File: src/rtl/operand_forward_stage_pkg.sv
// Shared definitions for the operand forwarding stage.
//   - Default operand and register-address widths.
//   - Forwarding select codes reported for each resolved operand.
//   - Index of the hardwired-zero general register.
package operand_forward_stage_pkg;

  localparam int unsigned DataWDef = 32;
  localparam int unsigned AddrWDef = 5;

  // GR0 always reads as zero and is never a forwarding target.
  localparam int unsigned Gr0Idx = 0;

  typedef enum logic [1:0] {
    FwdRf  = 2'd0,
    FwdEx  = 2'd1,
    FwdMem = 2'd2,
    FwdWb  = 2'd3
  } fwd_sel_e;

endpackage

File: src/rtl/operand_forward_stage_fwd_select.sv
// Operand forwarding mux for a single source register.
// Picks the youngest in-flight writer of src_i, with priority EX > MEM > WB,
// and falls back to the register file data.
// Ports:
//   src_i                          source register address
//   ex_/mem_/wb_ valid/le/rd       writer status of each downstream stage
//   ex_load_i                      EX holds a load (its result is not ready yet)
//   rf_/ex_/mem_/wb_ data_i        data candidates
//   data_o                         resolved operand
//   sel_o                          which candidate was chosen
module operand_forward_stage_fwd_select
  import operand_forward_stage_pkg::*;
#(
  parameter int unsigned DataW = DataWDef,
  parameter int unsigned AddrW = AddrWDef
) (
  input  logic [AddrW-1:0] src_i,
  input  logic             ex_valid_i,
  input  logic             ex_le_i,
  input  logic             ex_load_i,
  input  logic [AddrW-1:0] ex_rd_i,
  input  logic             mem_valid_i,
  input  logic             mem_le_i,
  input  logic [AddrW-1:0] mem_rd_i,
  input  logic             wb_valid_i,
  input  logic             wb_le_i,
  input  logic [AddrW-1:0] wb_rd_i,
  input  logic [DataW-1:0] rf_data_i,
  input  logic [DataW-1:0] ex_data_i,
  input  logic [DataW-1:0] mem_data_i,
  input  logic [DataW-1:0] wb_data_i,
  output logic [DataW-1:0] data_o,
  output fwd_sel_e         sel_o
);

  logic src_nonzero;
  logic ex_hit;
  logic mem_hit;
  logic wb_hit;

  assign src_nonzero = (src_i != AddrW'(Gr0Idx));

  // A load in EX has no data yet; the hazard logic stalls that case, so it
  // simply does not count as an EX writer here.
  assign ex_hit  = ex_valid_i & ex_le_i & ~ex_load_i & (ex_rd_i == src_i) & src_nonzero;
  assign mem_hit = mem_valid_i & mem_le_i & (mem_rd_i == src_i) & src_nonzero;
  assign wb_hit  = wb_valid_i & wb_le_i & (wb_rd_i == src_i) & src_nonzero;

  always_comb begin
    data_o = rf_data_i;
    sel_o  = FwdRf;
    if (!src_nonzero) begin
      // GR0 reads zero regardless of what the register file returns.
      data_o = '0;
    end else if (ex_hit) begin
      data_o = ex_data_i;
      sel_o  = FwdEx;
    end else if (mem_hit) begin
      data_o = mem_data_i;
      sel_o  = FwdMem;
    end else if (wb_hit) begin
      // Register file is written on the same edge, so its read data is stale.
      data_o = wb_data_i;
      sel_o  = FwdWb;
    end
  end

endmodule

File: src/rtl/operand_forward_stage.sv
// Operand forwarding stage between the register file read ports and EX.
// Resolves RAW hazards by forwarding from EX/MEM/WB, detects load-use hazards,
// latches resolved operands into the ID/EX register, tracks in-flight
// destinations down to WB and drives the register file write port.
// Ports:
//   clk_i, rst_ni                  clock, asynchronous active-low reset
//   id_valid_i, ra_i, rb_i         ID instruction present and its source addresses
//   rf_pa_i, rf_pb_i               register file read data
//   id_rd_i, id_le_i, id_load_i    ID destination, write enable, load flag
//   flush_i                        squash the ID instruction
//   ex_result_i, mem_result_i      results of the instructions in EX and MEM
//   stall_o                        load-use hazard, upstream holds PC and IF/ID
//   ex_a_o, ex_b_o                 registered operands for EX
//   ex_valid_o, ex_rd_o, ex_le_o, ex_load_o   ID/EX control fields
//   wb_rd_o, wb_en_o, wb_data_o    register file write port
//   fwd_sel_a_o, fwd_sel_b_o       forwarding source chosen for each operand in ID
module operand_forward_stage
  import operand_forward_stage_pkg::*;
#(
  parameter int unsigned DataW = DataWDef,
  parameter int unsigned AddrW = AddrWDef
) (
  input  logic             clk_i,
  input  logic             rst_ni,
  input  logic             id_valid_i,
  input  logic [AddrW-1:0] ra_i,
  input  logic [AddrW-1:0] rb_i,
  input  logic [DataW-1:0] rf_pa_i,
  input  logic [DataW-1:0] rf_pb_i,
  input  logic [AddrW-1:0] id_rd_i,
  input  logic             id_le_i,
  input  logic             id_load_i,
  input  logic             flush_i,
  input  logic [DataW-1:0] ex_result_i,
  input  logic [DataW-1:0] mem_result_i,
  output logic             stall_o,
  output logic [DataW-1:0] ex_a_o,
  output logic [DataW-1:0] ex_b_o,
  output logic             ex_valid_o,
  output logic [AddrW-1:0] ex_rd_o,
  output logic             ex_le_o,
  output logic             ex_load_o,
  output logic [AddrW-1:0] wb_rd_o,
  output logic             wb_en_o,
  output logic [DataW-1:0] wb_data_o,
  output fwd_sel_e         fwd_sel_a_o,
  output fwd_sel_e         fwd_sel_b_o
);

  // ID/EX register
  logic             ex_valid_q, ex_valid_d;
  logic             ex_le_q,    ex_le_d;
  logic             ex_load_q,  ex_load_d;
  logic [AddrW-1:0] ex_rd_q,    ex_rd_d;
  logic [DataW-1:0] ex_a_q,     ex_a_d;
  logic [DataW-1:0] ex_b_q,     ex_b_d;

  // MEM and WB tracking (the load flag is no longer needed past EX)
  logic             mem_valid_q;
  logic             mem_le_q;
  logic [AddrW-1:0] mem_rd_q;
  logic             wb_valid_q;
  logic             wb_le_q;
  logic [AddrW-1:0] wb_rd_q;
  logic [DataW-1:0] wb_data_q;

  logic [DataW-1:0] op_a;
  logic [DataW-1:0] op_b;
  logic             hazard;
  logic             issue;

  operand_forward_stage_fwd_select #(
    .DataW(DataW),
    .AddrW(AddrW)
  ) u_fwd_a (
    .src_i      (ra_i),
    .ex_valid_i (ex_valid_q),
    .ex_le_i    (ex_le_q),
    .ex_load_i  (ex_load_q),
    .ex_rd_i    (ex_rd_q),
    .mem_valid_i(mem_valid_q),
    .mem_le_i   (mem_le_q),
    .mem_rd_i   (mem_rd_q),
    .wb_valid_i (wb_valid_q),
    .wb_le_i    (wb_le_q),
    .wb_rd_i    (wb_rd_q),
    .rf_data_i  (rf_pa_i),
    .ex_data_i  (ex_result_i),
    .mem_data_i (mem_result_i),
    .wb_data_i  (wb_data_q),
    .data_o     (op_a),
    .sel_o      (fwd_sel_a_o)
  );

  operand_forward_stage_fwd_select #(
    .DataW(DataW),
    .AddrW(AddrW)
  ) u_fwd_b (
    .src_i      (rb_i),
    .ex_valid_i (ex_valid_q),
    .ex_le_i    (ex_le_q),
    .ex_load_i  (ex_load_q),
    .ex_rd_i    (ex_rd_q),
    .mem_valid_i(mem_valid_q),
    .mem_le_i   (mem_le_q),
    .mem_rd_i   (mem_rd_q),
    .wb_valid_i (wb_valid_q),
    .wb_le_i    (wb_le_q),
    .wb_rd_i    (wb_rd_q),
    .rf_data_i  (rf_pb_i),
    .ex_data_i  (ex_result_i),
    .mem_data_i (mem_result_i),
    .wb_data_i  (wb_data_q),
    .data_o     (op_b),
    .sel_o      (fwd_sel_b_o)
  );

  // Load in EX whose data the ID instruction needs. It lasts one cycle: the
  // load moves on to MEM regardless and is forwarded from there.
  assign hazard = id_valid_i & ex_valid_q & ex_load_q & ex_le_q
                & (ex_rd_q != AddrW'(Gr0Idx))
                & ((ex_rd_q == ra_i) | (ex_rd_q == rb_i));

  // A flushed cycle is a redirect, so it must not also look like a hold.
  assign stall_o = hazard & ~flush_i;
  assign issue   = id_valid_i & ~flush_i & ~hazard;

  always_comb begin
    ex_valid_d = 1'b0;
    ex_le_d    = 1'b0;
    ex_load_d  = 1'b0;
    ex_rd_d    = '0;
    ex_a_d     = ex_a_q;
    ex_b_d     = ex_b_q;
    if (issue) begin
      ex_valid_d = 1'b1;
      ex_le_d    = id_le_i;
      ex_load_d  = id_load_i;
      ex_rd_d    = id_rd_i;
      ex_a_d     = op_a;
      ex_b_d     = op_b;
    end
  end

  always_ff @(posedge clk_i or negedge rst_ni) begin
    if (!rst_ni) begin
      ex_valid_q  <= 1'b0;
      ex_le_q     <= 1'b0;
      ex_load_q   <= 1'b0;
      ex_rd_q     <= '0;
      ex_a_q      <= '0;
      ex_b_q      <= '0;
      mem_valid_q <= 1'b0;
      mem_le_q    <= 1'b0;
      mem_rd_q    <= '0;
      wb_valid_q  <= 1'b0;
      wb_le_q     <= 1'b0;
      wb_rd_q     <= '0;
      wb_data_q   <= '0;
    end else begin
      ex_valid_q  <= ex_valid_d;
      ex_le_q     <= ex_le_d;
      ex_load_q   <= ex_load_d;
      ex_rd_q     <= ex_rd_d;
      ex_a_q      <= ex_a_d;
      ex_b_q      <= ex_b_d;
      // EX -> MEM -> WB shift never stalls.
      mem_valid_q <= ex_valid_q;
      mem_le_q    <= ex_le_q;
      mem_rd_q    <= ex_rd_q;
      wb_valid_q  <= mem_valid_q;
      wb_le_q     <= mem_le_q;
      wb_rd_q     <= mem_rd_q;
      wb_data_q   <= mem_result_i;
    end
  end

  assign ex_a_o     = ex_a_q;
  assign ex_b_o     = ex_b_q;
  assign ex_valid_o = ex_valid_q;
  assign ex_rd_o    = ex_rd_q;
  assign ex_le_o    = ex_le_q;
  assign ex_load_o  = ex_load_q;
  assign wb_rd_o    = wb_rd_q;
  assign wb_en_o    = wb_valid_q & wb_le_q;
  assign wb_data_o  = wb_data_q;

endmodule

File: config.mk
export PLATFORM = asap7
export DESIGN_NAME = operand_forward_stage
export DESIGN_NICKNAME = d
export VERILOG_FILES = /design/src/rtl/operand_forward_stage_pkg.sv /design/src/rtl/operand_forward_stage_fwd_select.sv /design/src/rtl/operand_forward_stage.sv
export SDC_FILE = /design/constraint.sdc
export NUM_CORES = 1
export LEC_CHECK = 0
export CAP_MARGIN = 10
export CORE_MARGIN = 1
export CORE_UTILIZATION = 50
export CORNER = TC
export DETAILED_ROUTE_END_ITERATION = 12
export DONT_BUFFER_PORTS = 1
export GPL_TIMING_DRIVEN = 0
export PLACE_DENSITY_LB_ADDON = 0.12
export SLEW_MARGIN = 20
export SYNTH_ARGS = -nofsm -noshare
export SYNTH_HDL_FRONTEND = slang
export SYNTH_HIERARCHICAL = 1
export SYNTH_MINIMUM_KEEP_SIZE = 0
export SYNTH_SLANG_ARGS = --single-unit
File: constraint.sdc
# times in ps, capacitances in fF
create_clock -name clk_i -period 890 [get_ports clk_i]
set_clock_uncertainty 10 [all_clocks]
set_input_delay 89 -clock clk_i [delete_from_list [all_inputs] [get_ports clk_i]]
set_output_delay 89 -clock clk_i [all_outputs]
set_load 2 [all_outputs]
File: asap7_excerpts/config.mk
# Some lines of asap7/config.mk
# The design's config.mk overrides what is set with ?=.
export DONT_USE_CELLS          = *x1p*_ASAP7* *xp*_ASAP7*
export DONT_USE_CELLS          += SDF* ICG*
export MIN_ROUTING_LAYER       ?= M2
export MIN_CLK_ROUTING_LAYER   ?= M4
export MAX_ROUTING_LAYER       ?= M7
File: asap7_excerpts/tech.lef
# Some lines of asap7/lef/asap7_tech_1x_201209.lef
LAYER M2
  TYPE ROUTING ;
  DIRECTION HORIZONTAL ;
  WIDTH 0.018 ;
  PITCH 0.045 0.036 ;
END M2
LAYER M3
  TYPE ROUTING ;
  DIRECTION VERTICAL ;
  PITCH 0.036 ;
  WIDTH 0.018 ;
END M3
LAYER M4
  TYPE ROUTING ;
  DIRECTION HORIZONTAL ;
  PITCH 0.048 ;
  WIDTH 0.024 ;
END M4
LAYER M5
  TYPE ROUTING ;
  DIRECTION VERTICAL ;
  PITCH 0.048 ;
  WIDTH 0.024 ;
END M5
LAYER M6
  TYPE ROUTING ;
  DIRECTION HORIZONTAL ;
  PITCH 0.064 ;
  WIDTH 0.032 ;
END M6
LAYER M7
  TYPE ROUTING ;
  DIRECTION VERTICAL ;
  PITCH 0.064 ;
  WIDTH 0.032 ;
  TYPE ROUTING ;
  DIRECTION VERTICAL ;
END M7
# Some lines of asap7/lef/asap7sc7p5t_28_R_1x_220121a.lef
SITE asap7sc7p5t
  CLASS CORE ;
  SIZE 0.054 BY 0.270 ;
END asap7sc7p5t
File: asap7_excerpts/setRC.tcl
# Some lines of asap7/setRC.tcl
# kohm/um and fF/um, for estimates until the routed wires are extracted.
set_layer_rc -layer M2 -resistance 4.62311E-02 -capacitance 1.84542E-01
set_layer_rc -layer M3 -resistance 3.63251E-02 -capacitance 1.53955E-01
set_layer_rc -layer M4 -resistance 2.03083E-02 -capacitance 1.89434E-01
set_layer_rc -layer M5 -resistance 1.93005E-02 -capacitance 1.71593E-01
set_layer_rc -layer M6 -resistance 1.18619E-02 -capacitance 1.76146E-01
set_layer_rc -layer M7 -resistance 1.25311E-02 -capacitance 1.47030E-01
set_wire_rc -signal -resistance 3.23151E-02 -capacitance 1.73323E-01
set_wire_rc -clock -resistance 5.13971E-02 -capacitance 1.44549E-01
File: asap7_excerpts/cells.lib
/* An excerpt, not the whole library; the values are those that the flow read. Cells: for some kinds
   of gate, the type with the most instances after synthesis of the first run. Some cells of the
   worst setup path after layout of the first run are included. Some of that path's arcs have their
   delay table, with only the index points near the path's slews and loads. Of an arc's conditions,
   only those that set its delay on the path are kept. Further tables are examples, with their first
   few index points only. All files have the units and conditions of the first. Other cells,
   attributes and tables are omitted. */
/* asap7/lib/NLDM/asap7sc7p5t_AO_RVT_TT_nldm_211120.lib.gz */
library (asap7sc7p5t_AO_RVT_TT_nldm_211120) {
  delay_model : table_lookup;
  capacitive_load_unit (1,ff);
  leakage_power_unit : "1pW";
  time_unit : "1ps";
  voltage_unit : "1V";
  input_threshold_pct_fall : 50;
  input_threshold_pct_rise : 50;
  nom_temperature : 25;
  nom_voltage : 0.7;
  output_threshold_pct_fall : 50;
  output_threshold_pct_rise : 50;
  slew_lower_threshold_pct_fall : 10;
  slew_lower_threshold_pct_rise : 10;
  slew_upper_threshold_pct_fall : 90;
  slew_upper_threshold_pct_rise : 90;
  operating_conditions (PVT_0P7V_25C) {
    process : 1;
    temperature : 25;
    voltage : 0.7;
  }
  power_lut_template (power_template_7x7_x1) {
    variable_1 : input_transition_time;
    variable_2 : total_output_net_capacitance;
  }
  cell (AO21x1_ASAP7_75t_R) {
    area : 0.08748;
    leakage_power () {
      value : 121.333;
    }
    pin (Y) {
      direction : output;
      function : "(A1 * A2) + (B)";
      max_capacitance : 46.08;
      internal_power () {
        related_pin : "B";
        when : "(!A1 * !A2)";
        rise_power (power_template_7x7_x1) {
          index_1 ("5, 10, 20");
          index_2 ("0.72, 1.44, 2.88");
          values ( \
            "0.101072, 0.105126, 0.108445", \
            "0.096912, 0.100737, 0.104178", \
            "0.092836, 0.0960597, 0.100402" \
          );
        }
      }
    }
    pin (A1) {
      direction : input;
      capacitance : 0.556025;
      rise_capacitance : 0.556025;
      fall_capacitance : 0.547479;
    }
    pin (A2) {
      direction : input;
      capacitance : 0.57002;
      rise_capacitance : 0.57002;
      fall_capacitance : 0.56961;
    }
    pin (B) {
      direction : input;
      capacitance : 0.570737;
      rise_capacitance : 0.56451;
      fall_capacitance : 0.570737;
    }
  }
}
/* asap7/lib/NLDM/asap7sc7p5t_INVBUF_RVT_TT_nldm_220122.lib.gz */
library (asap7sc7p5t_INVBUF_RVT_TT_nldm_211120) {
  lu_table_template (delay_template_7x7_x1) {
    variable_1 : input_net_transition;
    variable_2 : total_output_net_capacitance;
  }
  cell (BUFx2_ASAP7_75t_R) {
    area : 0.0729;
    leakage_power () {
      value : 136.426;
    }
    pin (Y) {
      direction : output;
      function : "A";
      max_capacitance : 92.16;
    }
    pin (A) {
      direction : input;
      capacitance : 0.534279;
      rise_capacitance : 0.534279;
      fall_capacitance : 0.53423;
    }
  }
  cell (INVx1_ASAP7_75t_R) {
    area : 0.04374;
    leakage_power () {
      value : 51.1588;
    }
    pin (Y) {
      direction : output;
      function : "!A";
      max_capacitance : 46.08;
      timing () {
        related_pin : "A";
        timing_sense : negative_unate;
        timing_type : combinational;
        cell_rise (delay_template_7x7_x1) {
          index_1 ("40, 80, 160");
          index_2 ("2.88, 5.76, 11.52");
          values ( \
            "28.2361, 39.9619, 62.513", \
            "38.7407, 54.3196, 77.9532", \
            "53.061, 74.7708, 106.1" \
          );
        }
      }
    }
    pin (A) {
      direction : input;
      capacitance : 0.619928;
      rise_capacitance : 0.619928;
      fall_capacitance : 0.619647;
    }
  }
}
/* asap7/lib/NLDM/asap7sc7p5t_SEQ_RVT_TT_nldm_220123.lib */
library (asap7sc7p5t_SEQ_RVT_TT_nldm_220123) {
  lu_table_template (delay_template_7x7) {
    variable_1 : input_net_transition;
    variable_2 : total_output_net_capacitance;
  }
  power_lut_template (passive_power_template_7x1) {
    variable_1 : input_transition_time;
  }
  cell (DFFASRHQNx1_ASAP7_75t_R) {
    area : 0.37908;
    leakage_power () {
      value : 288.555;
    }
    pin (QN) {
      direction : output;
      function : "IQN";
      max_capacitance : 46.08;
      timing () {
        related_pin : "CLK";
        timing_sense : non_unate;
        timing_type : rising_edge;
        cell_fall (delay_template_7x7) {
          index_1 ("10, 20");
          index_2 ("5.76, 11.52");
          values ( \
            "82.3745, 103.994", \
            "85.7377, 107.359" \
          );
        }
      }
    }
    pin (CLK) {
      direction : input;
      capacitance : 0.462899;
      rise_capacitance : 0.462899;
      fall_capacitance : 0.461096;
      internal_power () {
        when : "(!D * !RESETN * !SETN * !QN)";
        rise_power (passive_power_template_7x1) {
          index_1 ("5, 10");
          values ( \
            "0.267014, 0.264108" \
          );
        }
      }
    }
    pin (D) {
      direction : input;
      capacitance : 0.561679;
      rise_capacitance : 0.561679;
      fall_capacitance : 0.558755;
    }
    pin (RESETN) {
      direction : input;
      capacitance : 0.73979;
      rise_capacitance : 0.73979;
      fall_capacitance : 0.737324;
    }
    pin (SETN) {
      direction : input;
      capacitance : 1.07945;
      rise_capacitance : 1.07724;
      fall_capacitance : 1.07945;
    }
    ff (IQN,IQNN) {
      clear : "!SETN";
      clocked_on : "CLK";
      next_state : "!D";
      preset : "!RESETN";
    }
  }
}
/* asap7/lib/NLDM/asap7sc7p5t_SIMPLE_RVT_TT_nldm_211120.lib.gz */
library (asap7sc7p5t_SIMPLE_RVT_TT_nldm_211120) {
  lu_table_template (delay_template_7x7_x1) {
    variable_1 : input_net_transition;
    variable_2 : total_output_net_capacitance;
  }
  cell (AND3x1_ASAP7_75t_R) {
    area : 0.08748;
    leakage_power () {
      value : 100.76;
    }
    pin (Y) {
      direction : output;
      function : "(A * B * C)";
      max_capacitance : 46.08;
    }
    pin (A) {
      direction : input;
      capacitance : 0.589755;
      rise_capacitance : 0.589102;
      fall_capacitance : 0.589755;
    }
    pin (B) {
      direction : input;
      capacitance : 0.553015;
      rise_capacitance : 0.553015;
      fall_capacitance : 0.541101;
    }
    pin (C) {
      direction : input;
      capacitance : 0.55229;
      rise_capacitance : 0.55229;
      fall_capacitance : 0.539277;
    }
  }
  cell (AND5x1_ASAP7_75t_R) {
    area : 0.11664;
    pin (Y) {
      direction : output;
      function : "(A * B * C * D * E)";
      max_capacitance : 368.64;
      timing () {
        related_pin : "E";
        timing_sense : positive_unate;
        timing_type : combinational;
        cell_fall (delay_template_7x7_x1) {
          index_1 ("5, 10, 20");
          index_2 ("5.76, 11.52");
          values ( \
            "39.6368, 58.5411", \
            "41.3717, 60.2932", \
            "45.1237, 64.0465" \
          );
        }
      }
    }
    pin (A) {
      direction : input;
      capacitance : 0.515454;
      rise_capacitance : 0.513543;
      fall_capacitance : 0.515454;
    }
    pin (B) {
      direction : input;
      capacitance : 0.467662;
      rise_capacitance : 0.467662;
      fall_capacitance : 0.45698;
    }
    pin (C) {
      direction : input;
      capacitance : 0.466734;
      rise_capacitance : 0.466734;
      fall_capacitance : 0.454886;
    }
    pin (D) {
      direction : input;
      capacitance : 0.468173;
      rise_capacitance : 0.468173;
      fall_capacitance : 0.455267;
    }
    pin (E) {
      direction : input;
      capacitance : 0.505024;
      rise_capacitance : 0.505024;
      fall_capacitance : 0.491115;
    }
  }
  cell (NAND2x1_ASAP7_75t_R) {
    area : 0.08748;
    pin (Y) {
      direction : output;
      function : "(!A) + (!B)";
      max_capacitance : 46.08;
      timing () {
        related_pin : "A";
        timing_sense : negative_unate;
        timing_type : combinational;
        cell_rise (delay_template_7x7_x1) {
          index_1 ("5, 10, 20, 40");
          index_2 ("5.76, 11.52, 23.04");
          values ( \
            "30.5845, 53.379, 98.8811", \
            "32.3863, 55.2153, 100.62", \
            "36.0576, 58.8838, 104.254", \
            "43.7216, 66.2966, 111.945" \
          );
        }
      }
    }
    pin (A) {
      direction : input;
      capacitance : 0.990183;
      rise_capacitance : 0.990183;
      fall_capacitance : 0.953971;
    }
    pin (B) {
      direction : input;
      capacitance : 0.990331;
      rise_capacitance : 0.988843;
      fall_capacitance : 0.990331;
    }
  }
  cell (XNOR2x2_ASAP7_75t_R) {
    area : 0.16038;
    pin (Y) {
      direction : output;
      function : "(A * B) + (!A * !B)";
      max_capacitance : 92.16;
      timing () {
        related_pin : "B";
        timing_sense : negative_unate;
        timing_type : combinational;
        when : "!A";
        cell_fall (delay_template_7x7_x1) {
          index_1 ("20, 40, 80, 160");
          index_2 ("1.44, 2.88");
          values ( \
            "38.2382, 41.883", \
            "42.1618, 45.8018", \
            "47.7911, 51.4048", \
            "55.7011, 59.3283" \
          );
        }
      }
    }
    pin (A) {
      direction : input;
      capacitance : 0.972655;
      rise_capacitance : 0.968393;
      fall_capacitance : 0.972655;
    }
    pin (B) {
      direction : input;
      capacitance : 0.940348;
      rise_capacitance : 0.940348;
      fall_capacitance : 0.83577;
    }
  }
}
Cells and area after synthesis of the first run, for the excerpt's cell types
Cells by type: INVx1 (count 196, area of all instances 8.573 µm²); AO21x1 (count 129, area of all instances 11.285 µm²); DFFASRHQNx1 (count 118, area of all instances 44.731 µm²); BUFx2 (count 117, area of all instances 8.529 µm²); AND3x1 (count 85, area of all instances 7.436 µm²); AND5x1 (count 67, area of all instances 7.815 µm²); XNOR2x2 (count 22, area of all instances 3.528 µm²); NAND2x1 (count 3, area of all instances 0.262 µm²); types not in the excerpt (26) (count 476, area of all instances 59.428 µm²); total (count 1213, area of all instances 151.588 µm²).

Worst setup path after layout of the first run, arc by arc
Extracted parasitics: loads include the wires, and delays are computed at the effective capacitance, not at the whole load.

Path type: register to output. Launch clock arrival: 85.7 ps.

Arcs: DFFASRHQNx1 (pins CLK to QN, edge in and out rise to fall, input wire delay 0.0 ps, input slew 16.5 ps, fanout 6, load 5.89 fF, cell delay 84.7 ps, output arrival 170.4 ps); INVx1 (pins A to Y, edge in and out fall to rise, input wire delay 0.2 ps, input slew 59.0 ps, fanout 4, load 4.94 fF, cell delay 42.7 ps, output arrival 213.3 ps); XNOR2x2 (pins B to Y, edge in and out rise to fall, input wire delay 0.2 ps, input slew 56.8 ps, fanout 1, load 0.57 fF, cell delay 42.3 ps, output arrival 255.8 ps); AND5x1 (pins E to Y, edge in and out fall to fall, input wire delay 0.0 ps, input slew 9.5 ps, fanout 2, load 1.53 fF, cell delay 27.3 ps, output arrival 283.2 ps); NAND2x1 (pins A to Y, edge in and out fall to rise, input wire delay 0.1 ps, input slew 14.7 ps, fanout 7, load 6.15 fF, cell delay 34.7 ps, output arrival 317.9 ps); BUFx3 (pins A to Y, edge in and out rise to rise, input wire delay 2.3 ps, input slew 63.7 ps, fanout 10, load 7.16 fF, cell delay 38.2 ps, output arrival 358.5 ps); OA21x2 (pins B to Y, edge in and out rise to rise, input wire delay 0.7 ps, input slew 27.1 ps, fanout 1, load 2.40 fF, cell delay 29.0 ps, output arrival 388.1 ps).

Arrival time: 388.4 ps. Required time: 791.0 ps. Setup slack: 402.6 ps.

==> results by group, run 1 <==
Worst hold path
  • Hold path depth: 2
  • Class of the worst hold path: in -> reg
  • Hold path start: id_rd_i[1]

Yosys
  • Post-synthesis sequential area ratio: 29.5%
  • Top post-synthesis cells by area: DFFASRHQNx1 (30%), AO21x1 (7.4%), AOI22x1 (6.3%)
  • Cells after Synth: 1,213
  • #FFs+latches synth: 118
  • Synth top area share: 29.5%
  • Post-synth top cells: INVx1 (196), AO21x1 (129), DFFASRHQNx1 (118), BUFx2 (117), AND3x1 (85)
  • Fraction of registers with async set/reset: 100%
  • Ys Warns: 34
  • Post-Synthesis Cell Area: 152 um^2
  • Most frequent cell after synthesis: INVx1
  • Post-synth top area cell: DFFASRHQNx1
  • Mean Syn Cell Area: 0.125 um^2
  • Most common flop cell mapped by yosys: DFFASRHQNx1
  • Netlist cell types: 34

Timing
  • Fin Hold WS: 7.71 ps
  • Fmax: 2050 MHz
  • Final min period: 487 ps
  • Slew margin rel.: 50.6%
  • Unrepaired setup endpoints after global routing: false
  • Total negative setup slack: 0 ps
  • Endpoints failing setup: 0
  • Worst slew pin tran: 158 ps
  • Final slew viol count: 0
  • Final Cycle Share: 54.8%
  • Hold Violations, Final: 0

Critical path
  • RR Startpoint: ex_rd_o[1]
  • Startpoint Class: flop
  • Cells on worst reg2reg path: 11
  • CP max FO: 10
  • Critical path class: reg -> out
  • Worst endpoint required time: 791 ps
  • Arr. time, crit path: 388 ps
  • CP endpoint kind: output pin
  • Crit path launch: ex_rd_o[1]

Power
  • Switching share of power: 33.2%
  • Worst vdd ir: 1.17 mV
  • P per Cell Area: 2760 nW/um^2
  • Gate power share: 28.3%
  • Flop pwr share: 32.9%
  • Internal: 0.316 mW
  • LEAKAGE: 124 nW
  • Clock power frac: 38.8%
  • Sw power: 0.157 mW

Clocking
  • Maximum buffer depth of the clock tree: 2
  • CTS Hold Buffers Added: 72
  • Clock H-tree levels: 4
  • Post-CTS Setup Bufs: 0
  • Later-pin clock latency in the skew report: 86 ps
  • CTS tree: done
  • Num CTS Buffers: 17
  • CTS Root Cell: BUFx4
  • Clock Sink Count: 118
  • Clock-pin transition on the worst setup and hold timing paths: 17 ps

Drt
  • 1st-iter DRT viols: 613
  • Final WL: 5160 um
  • DRC violations left: 0
  • Detailed-route via count: 14.1k
  • Final ANT Viol Nets: 0
  • Pre-Repair DR Iteration Count: 5
  • DR vias/cell: 9.02
  • Drt wl/cell: 3.30 um

Layout
  • Finished Core Util: 57.3%
  • Area occupied by multi-input gates: 85.6 um^2
  • Fillers: 1,677
  • Number of diodes: 0
  • Final #Nets: 1,572
  • Area delta synth->final: 13.2%
  • Register area: 44.7 um^2
  • Share of layout cells above drive strength 1: 34.5%
  • Design Area, Final: 172 um^2

Place
  • IO Port Bufs: 0
  • Routability Congestion: 0.589
  • Post-detail-place hpwl: 3770 um
  • Placed Instance Area: 160 um^2

Run status
  • Status: completed

Die
  • Core Area: 300 um^2
  • I/O Pins: 264
  • Area of the die: 377 um^2
  • Die Ht: 19.4 um
  • Chip width: 19.4 um
  • Row cnt: 64
  • Starting Density: 50.6%

GRT
  • Number of global-route vias before repair: 12.3k
  • Overflow left after global routing: 0
  • Total Routing Usage GR: 16.0%
  • First-pass GRT wire length: 7420 um
  • Largest net degree at the start of global routing: 119

Run
  • Max Cap Viol: 0
## cell type report
| class | count | share of cell area [%] |
|---|---|---|
| plain buffers | 150 | 7.35 |
| clock buffers | 27 | 2.85 |
| tie cells | 118 | 3.01 |
| multi-input cells | 748 | 49.9 |
| clock inverters | 5 | 0.229 |
| inverters | 196 | 5.00 |
| flip-flops and latches | 118 | 26.1 |
| well taps | 128 | 2.18 |
| repair buffers | 74 | 3.42 |
## critical path, cell delays in order (launching register included)
cell,delay (ps)
DFFASRHQNx1,85
INVx1,43
XNOR2x2,42
AND5x1,27
NAND2x1,35
BUFx3,38
OA21x2,29
## cell families (layout without fill, tap and decap cells)
logic type      after synthesis  count (layout)  share of synthesized area [%]
other cells                   1             118                         0.0289
xor+xnor                     44              44                           4.69
flops                       118             118                           29.5
simple gates                371             371                           25.7
buf+inv                     346             452                           14.0
compound gates              333             333                           26.1
## flip-flops by register name, indices dropped and copies added, names as in the netlist, 5 cells and up
signal     cells
ex_rd_o        5
wb_data_o     32
mem_rd_q       5
wb_rd_o        5
ex_a_o        32
ex_b_o        32
## layer usage
metal  vias up  global-route usage (%)  wire, um
M3        1519                    30.3      2350
M5           2                    5.27       276
M6           0                       0         3
M4         256                    9.15       917
M7           -                       0         0
M1        4829                       -         -
M2        7503                    34.2      1610
## power groups by stage
stage	sequential, mW	clock, mW	combinational (mW)
2_1_floorplan	0.157	0	0.108
3_3_place_gp	0.158	0	0.123
3_5_place_dp	0.159	0	0.124
4_1_cts	0.156	0.184	0.133
5_1_grt	0.157	0.188	0.140
6_report	0.156	0.184	0.134
## stage by stage
stage          total power, mW  instances  setup WS [ps]
4_1_cts                  0.473       1562            402
6_report                 0.474       1564            403
5_1_grt                  0.485       1564            390
2_1_floorplan            0.265       1330            489
3_3_place_gp             0.281       1458            436
3_5_place_dp             0.282       1458            436
## cells in the final DEF (no fill, tap or decap), types with 3 or more instances in the layout
cell         netlist  final
AND2x2             6      6
AND3x1            85     85
AND3x2            60     60
AND4x1             4      4
AND5x1            67     67
AO211x2            8      8
AO21x1           129    129
AO221x1            8      8
AO221x2           48     48
AOI22x1           66     66
BUFx10             0     19
BUFx12f            6      6
BUFx2            117    192
BUFx3             23     23
BUFx4              2      3
BUFx8              0      5
DFFASRHQNx1      118    118
INVx1            196    196
INVx3              0      3
NAND2x1            3      3
OA21x2            66     66
OR2x2              3      3
OR4x1             67     67
OR5x1             68     68
TIEHIx1            1    118
XNOR2x1            4      4
XNOR2x2           22     22
XOR2x2            18     18
## path summary, 6_finish.rpt
| path | to | slack [ps] |
|---|---|---|
| hold reg to reg | wb_valid_q | 40 |
| max in group asynchronous | wb_data_o[23] | 731 |
| setup reg to reg | ex_a_o[11] | 428 |
| hold / removal | ex_rd_o[1] | 8 |
| setup / recovery | fwd_sel_a_o[1] | 403 |
| min in group asynchronous | ex_a_o[7] | 17 |
No activity file was read; power rests on OpenSTA's default activity.
==> inputs of run 2 (changes only) <==
Settings changed: ABC_AREA from default to 1.
Clock period 890 ps to 450 ps, I/O delays scaled along.
==> run 2 against run 1 <==
Combinational power is 140% higher. Critical path type unchanged. First-iteration DRC count decreased by 73%. Global-route usage shrank 2.9 points. Critical endpoint is now fwd_sel_a_o[0]. Worst hold slack got worse by 4.1 ps. Via count down 10%. Non-clock buffer count rose by 207. Synthesized cell count is 1.2% lower. Routed wire length decreased by 10%. Final area increased by 24%. Sequential share of layout area decreased by 5.0 points.
==> results by group, run 2 <==
Clocking
  • Maximum buffer depth of the clock tree: 2 (unchanged)
  • Clock Sink Count: 118 (unchanged)
  • CTS tree: done (unchanged)
  • Clock H-tree levels: 4 (unchanged)
  • Later-pin clock latency in the skew report: 87 ps (was 86 ps)
  • Clock-pin transition on the worst setup and hold timing paths: 17 ps (about the same)
  • CTS Root Cell: BUFx4 (unchanged)
  • Num CTS Buffers: 17 (unchanged)

Yosys
  • Cells after Synth: 1,198 (was 1,213)
  • Most common flop cell mapped by yosys: DFFASRHQNx1 (unchanged)
  • Post-synth top cells: INVx1 (200), OAI21x1 (194), AOI21x1 (129), DFFASRHQNx1 (118), NAND2x1 (91) (was INVx1 (196), AO21x1 (129), DFFASRHQNx1 (118), BUFx2 (117), AND3x1 (85))
  • Fraction of registers with async set/reset: 100% (unchanged)
  • Most frequent cell after synthesis: INVx1 (unchanged)
  • Post-Synthesis Cell Area: 174 um^2 (was 152 um^2)
  • #FFs+latches synth: 118 (unchanged)
  • Post-synth top area cell: DFFASRHQNx1 (unchanged)
  • Netlist cell types: 34 (unchanged)
  • Mean Syn Cell Area: 0.145 um^2 (was 0.125 um^2)
  • Synth top area share: 25.7% (was 29.5%)
  • Ys Warns: 34 (unchanged)
  • Post-synthesis sequential area ratio: 25.7% (was 29.5%)
  • Top post-synthesis cells by area: DFFASRHQNx1 (26%), OAI21x1 (13%), NAND3x2 (11%) (was DFFASRHQNx1 (30%), AO21x1 (7.4%), AOI22x1 (6.3%))

Drt
  • Pre-Repair DR Iteration Count: 4 (was 5)
  • 1st-iter DRT viols: 164 (was 613)
  • Drt wl/cell: 2.54 um (was 3.30 um)
  • DR vias/cell: 6.97 (was 9.02)
  • DRC violations left: 0 (unchanged)
  • Detailed-route via count: 12.7k (was 14.1k)
  • Final WL: 4620 um (was 5160 um)
  • Final ANT Viol Nets: 0 (unchanged)

Timing
  • Final Worst Setup Slack: 13.9 ps (was 403 ps)
  • Unrepaired setup endpoints after global routing: false (unchanged)
  • Worst slew pin tran: 172 ps (was 158 ps)
  • Fmax: 2290 MHz
  • Endpoints failing setup: 0 (unchanged)
  • Total negative setup slack: 0 ps (unchanged)
  • Final Cycle Share: 96.9%
  • Final slew viol count: 0 (unchanged)
  • Slew margin rel.: 46.2% (was 50.6%)
  • Final min period: 436 ps
  • Hold Violations, Final: 0 (unchanged)
  • Fin Hold WS: 3.65 ps (was 7.71 ps)

Run status
  • Status: completed (unchanged)

Critical path
  • CP max FO: 10 (unchanged)
  • CP endpoint kind: output pin (unchanged)
  • Worst endpoint required time: 395 ps (was 791 ps)
  • CP Capture Point: fwd_sel_a_o[0] (was fwd_sel_a_o[1])
  • Startpoint Class: flop (unchanged)
  • Cells on worst reg2reg path: 14 (was 11)
  • Critical path class: reg -> out (unchanged)
  • RR Startpoint: wb_rd_o[1] (was ex_rd_o[1])
  • Worst r2r dst: ex_a_o[9] (was ex_a_o[11])
  • Crit path launch: wb_rd_o[0] (was ex_rd_o[1])
  • Arr. time, crit path: 381 ps (was 388 ps)
  • FF-to-FF setup slack: 54 ps (was 428 ps)

Layout
  • Finished Core Util: 62.3% (was 57.3%)
  • Commonest non-fill, non-tap cell in the layout: BUFx2 (was INVx1)
  • Final #Nets: 1,821 (was 1,572)
  • Number of diodes: 0 (unchanged)
  • Non-Filler Instances: 1,821 (was 1,564)
  • Area delta synth->final: 22.3% (was 13.2%)
  • Design Area, Final: 212 um^2 (was 172 um^2)
  • Most frequent cells in the layout: BUFx2 (357), INVx1 (198), OAI21x1 (194) (was INVx1 (196), BUFx2 (192), AO21x1 (129))
  • Share of layout cells above drive strength 1: 39.1% (was 34.5%)

Worst hold path
  • Class of the worst hold path: in -> reg (unchanged)

Place
  • DP Worst Slack: 67.5 ps (was 436 ps)
  • Routability Congestion: 0.585 (was 0.589)
  • Post-detail-place hpwl: 3390 um (was 3770 um)
  • Placed Instance Area: 183 um^2 (was 160 um^2)
  • IO Port Bufs: 0 (unchanged)
  • Dpl cells: 1,451 (was 1,458)

Die
  • Row cnt: 68 (was 64)
  • Chip width: 20.6 um (was 19.4 um)
  • Core Area: 341 um^2 (was 300 um^2)
  • Die Ht: 20.6 um (was 19.4 um)
  • I/O Pins: 264 (unchanged)
  • Starting Density: 50.9% (was 50.6%)
  • Area of the die: 426 um^2 (was 377 um^2)

GRT
  • Overflow left after global routing: 0 (unchanged)
  • Number of global-route vias before repair: 11.8k (was 12.3k)
  • First-pass GRT wire length: 6810 um (was 7420 um)
  • Total Routing Usage GR: 13.1% (was 16.0%)
  • Largest net degree at the start of global routing: 91 (was 119)

Power
  • LEAKAGE: 159 nW (was 124 nW)
  • Worst vdd ir: 2.08 mV (was 1.17 mV)
  • Power consumption: 0.923 mW (was 0.474 mW)
  • P per Cell Area: 4340 nW/um^2 (was 2760 nW/um^2)

Run
  • Max Cap Viol: 0 (unchanged)
-- run 2: cell count changes after synthesis, sizes merged, moves of 57 or more --
cell / previous run / this run
OA21: 66 / 2
AND5: 69 / 0
AOI21: 0 / 129
AND3: 145 / 14
OR5: 68 / 0
AOI22: 66 / 0
OR4: 67 / 0
BUF: 150 / 93
OAI21: 2 / 194
AO21: 129 / 2
NAND2: 3 / 157
NOR3: 0 / 65
NAND3: 2 / 136
-- run 2: power by group --
group,internal (mW),switching (mW)
logic,0.120,0.196
registers,0.269,0.00891
clock network,0.173,0.156
total,0.562,0.361
-- run 2: critical path, cell delays in order (launching register included) --
cell         delay (ps)
DFFASRHQNx1          56
INVx1                27
XNOR2x2              45
INVx1                12
NOR2x1               13
NAND2x1              40
BUFx4f               43
NOR2x1               18
AO22x2               34
-- run 2: logic make-up after synthesis --
| family | after synthesis | synth area share [%] |
|---|---|---|
| simple gates | 409 | 36.7 |
| buf+inv | 302 | 11.8 |
| flops | 118 | 25.7 |
| compound gates | 331 | 22.2 |
| other cells | 1 | 0.0252 |
| xor+xnor | 37 | 3.44 |
-- run 2: worst min-delay path by stage --
stage	start	end	slack, ps	cells past startpoint
2_1_floorplan	rst_ni	ex_a_o[0]	14	0
3_3_place_gp	rst_ni	ex_b_o[28]	18	0
3_5_place_dp	rst_ni	wb_data_o[24]	16	0
4_1_cts	mem_result_i[17]	wb_data_o[17]	-18	3
5_1_grt	mem_result_i[13]	wb_data_o[13]	0.03	4
6_report	mem_result_i[0]	ex_a_o[0]	4	6
-- run 2: metal layers --
layer,vias up,routed length [um],track usage (%)
M2,7065,1610,28.0
M4,192,488,5.03
M3,807,2280,26.6
M7,-,0,0
M6,0,0,0
M5,2,237,4.48
M1,4628,-,-
-- run 2: area by class of cell --
| cell class | instances | area (um^2) |
|---|---|---|
| fill | 1801 | 129 |
| tie | 118 | 5.16 |
| timing repair buffer | 338 | 24.9 |
| buffer | 93 | 11.2 |
| tap | 136 | 3.97 |
| inverter | 209 | 9.37 |
| sequential | 118 | 44.7 |
| clock inverter | 14 | 1.27 |
| clock buffer | 18 | 3.44 |
| multi-input combinational | 777 | 108 |
-- run 2: timing repair --
action	CTS	global route
setup buffers	0	3
endpoints found under the hold margin	221	24
hold buffers	297	38
pin swaps	0	0
endpoints found under the setup margin	2	3
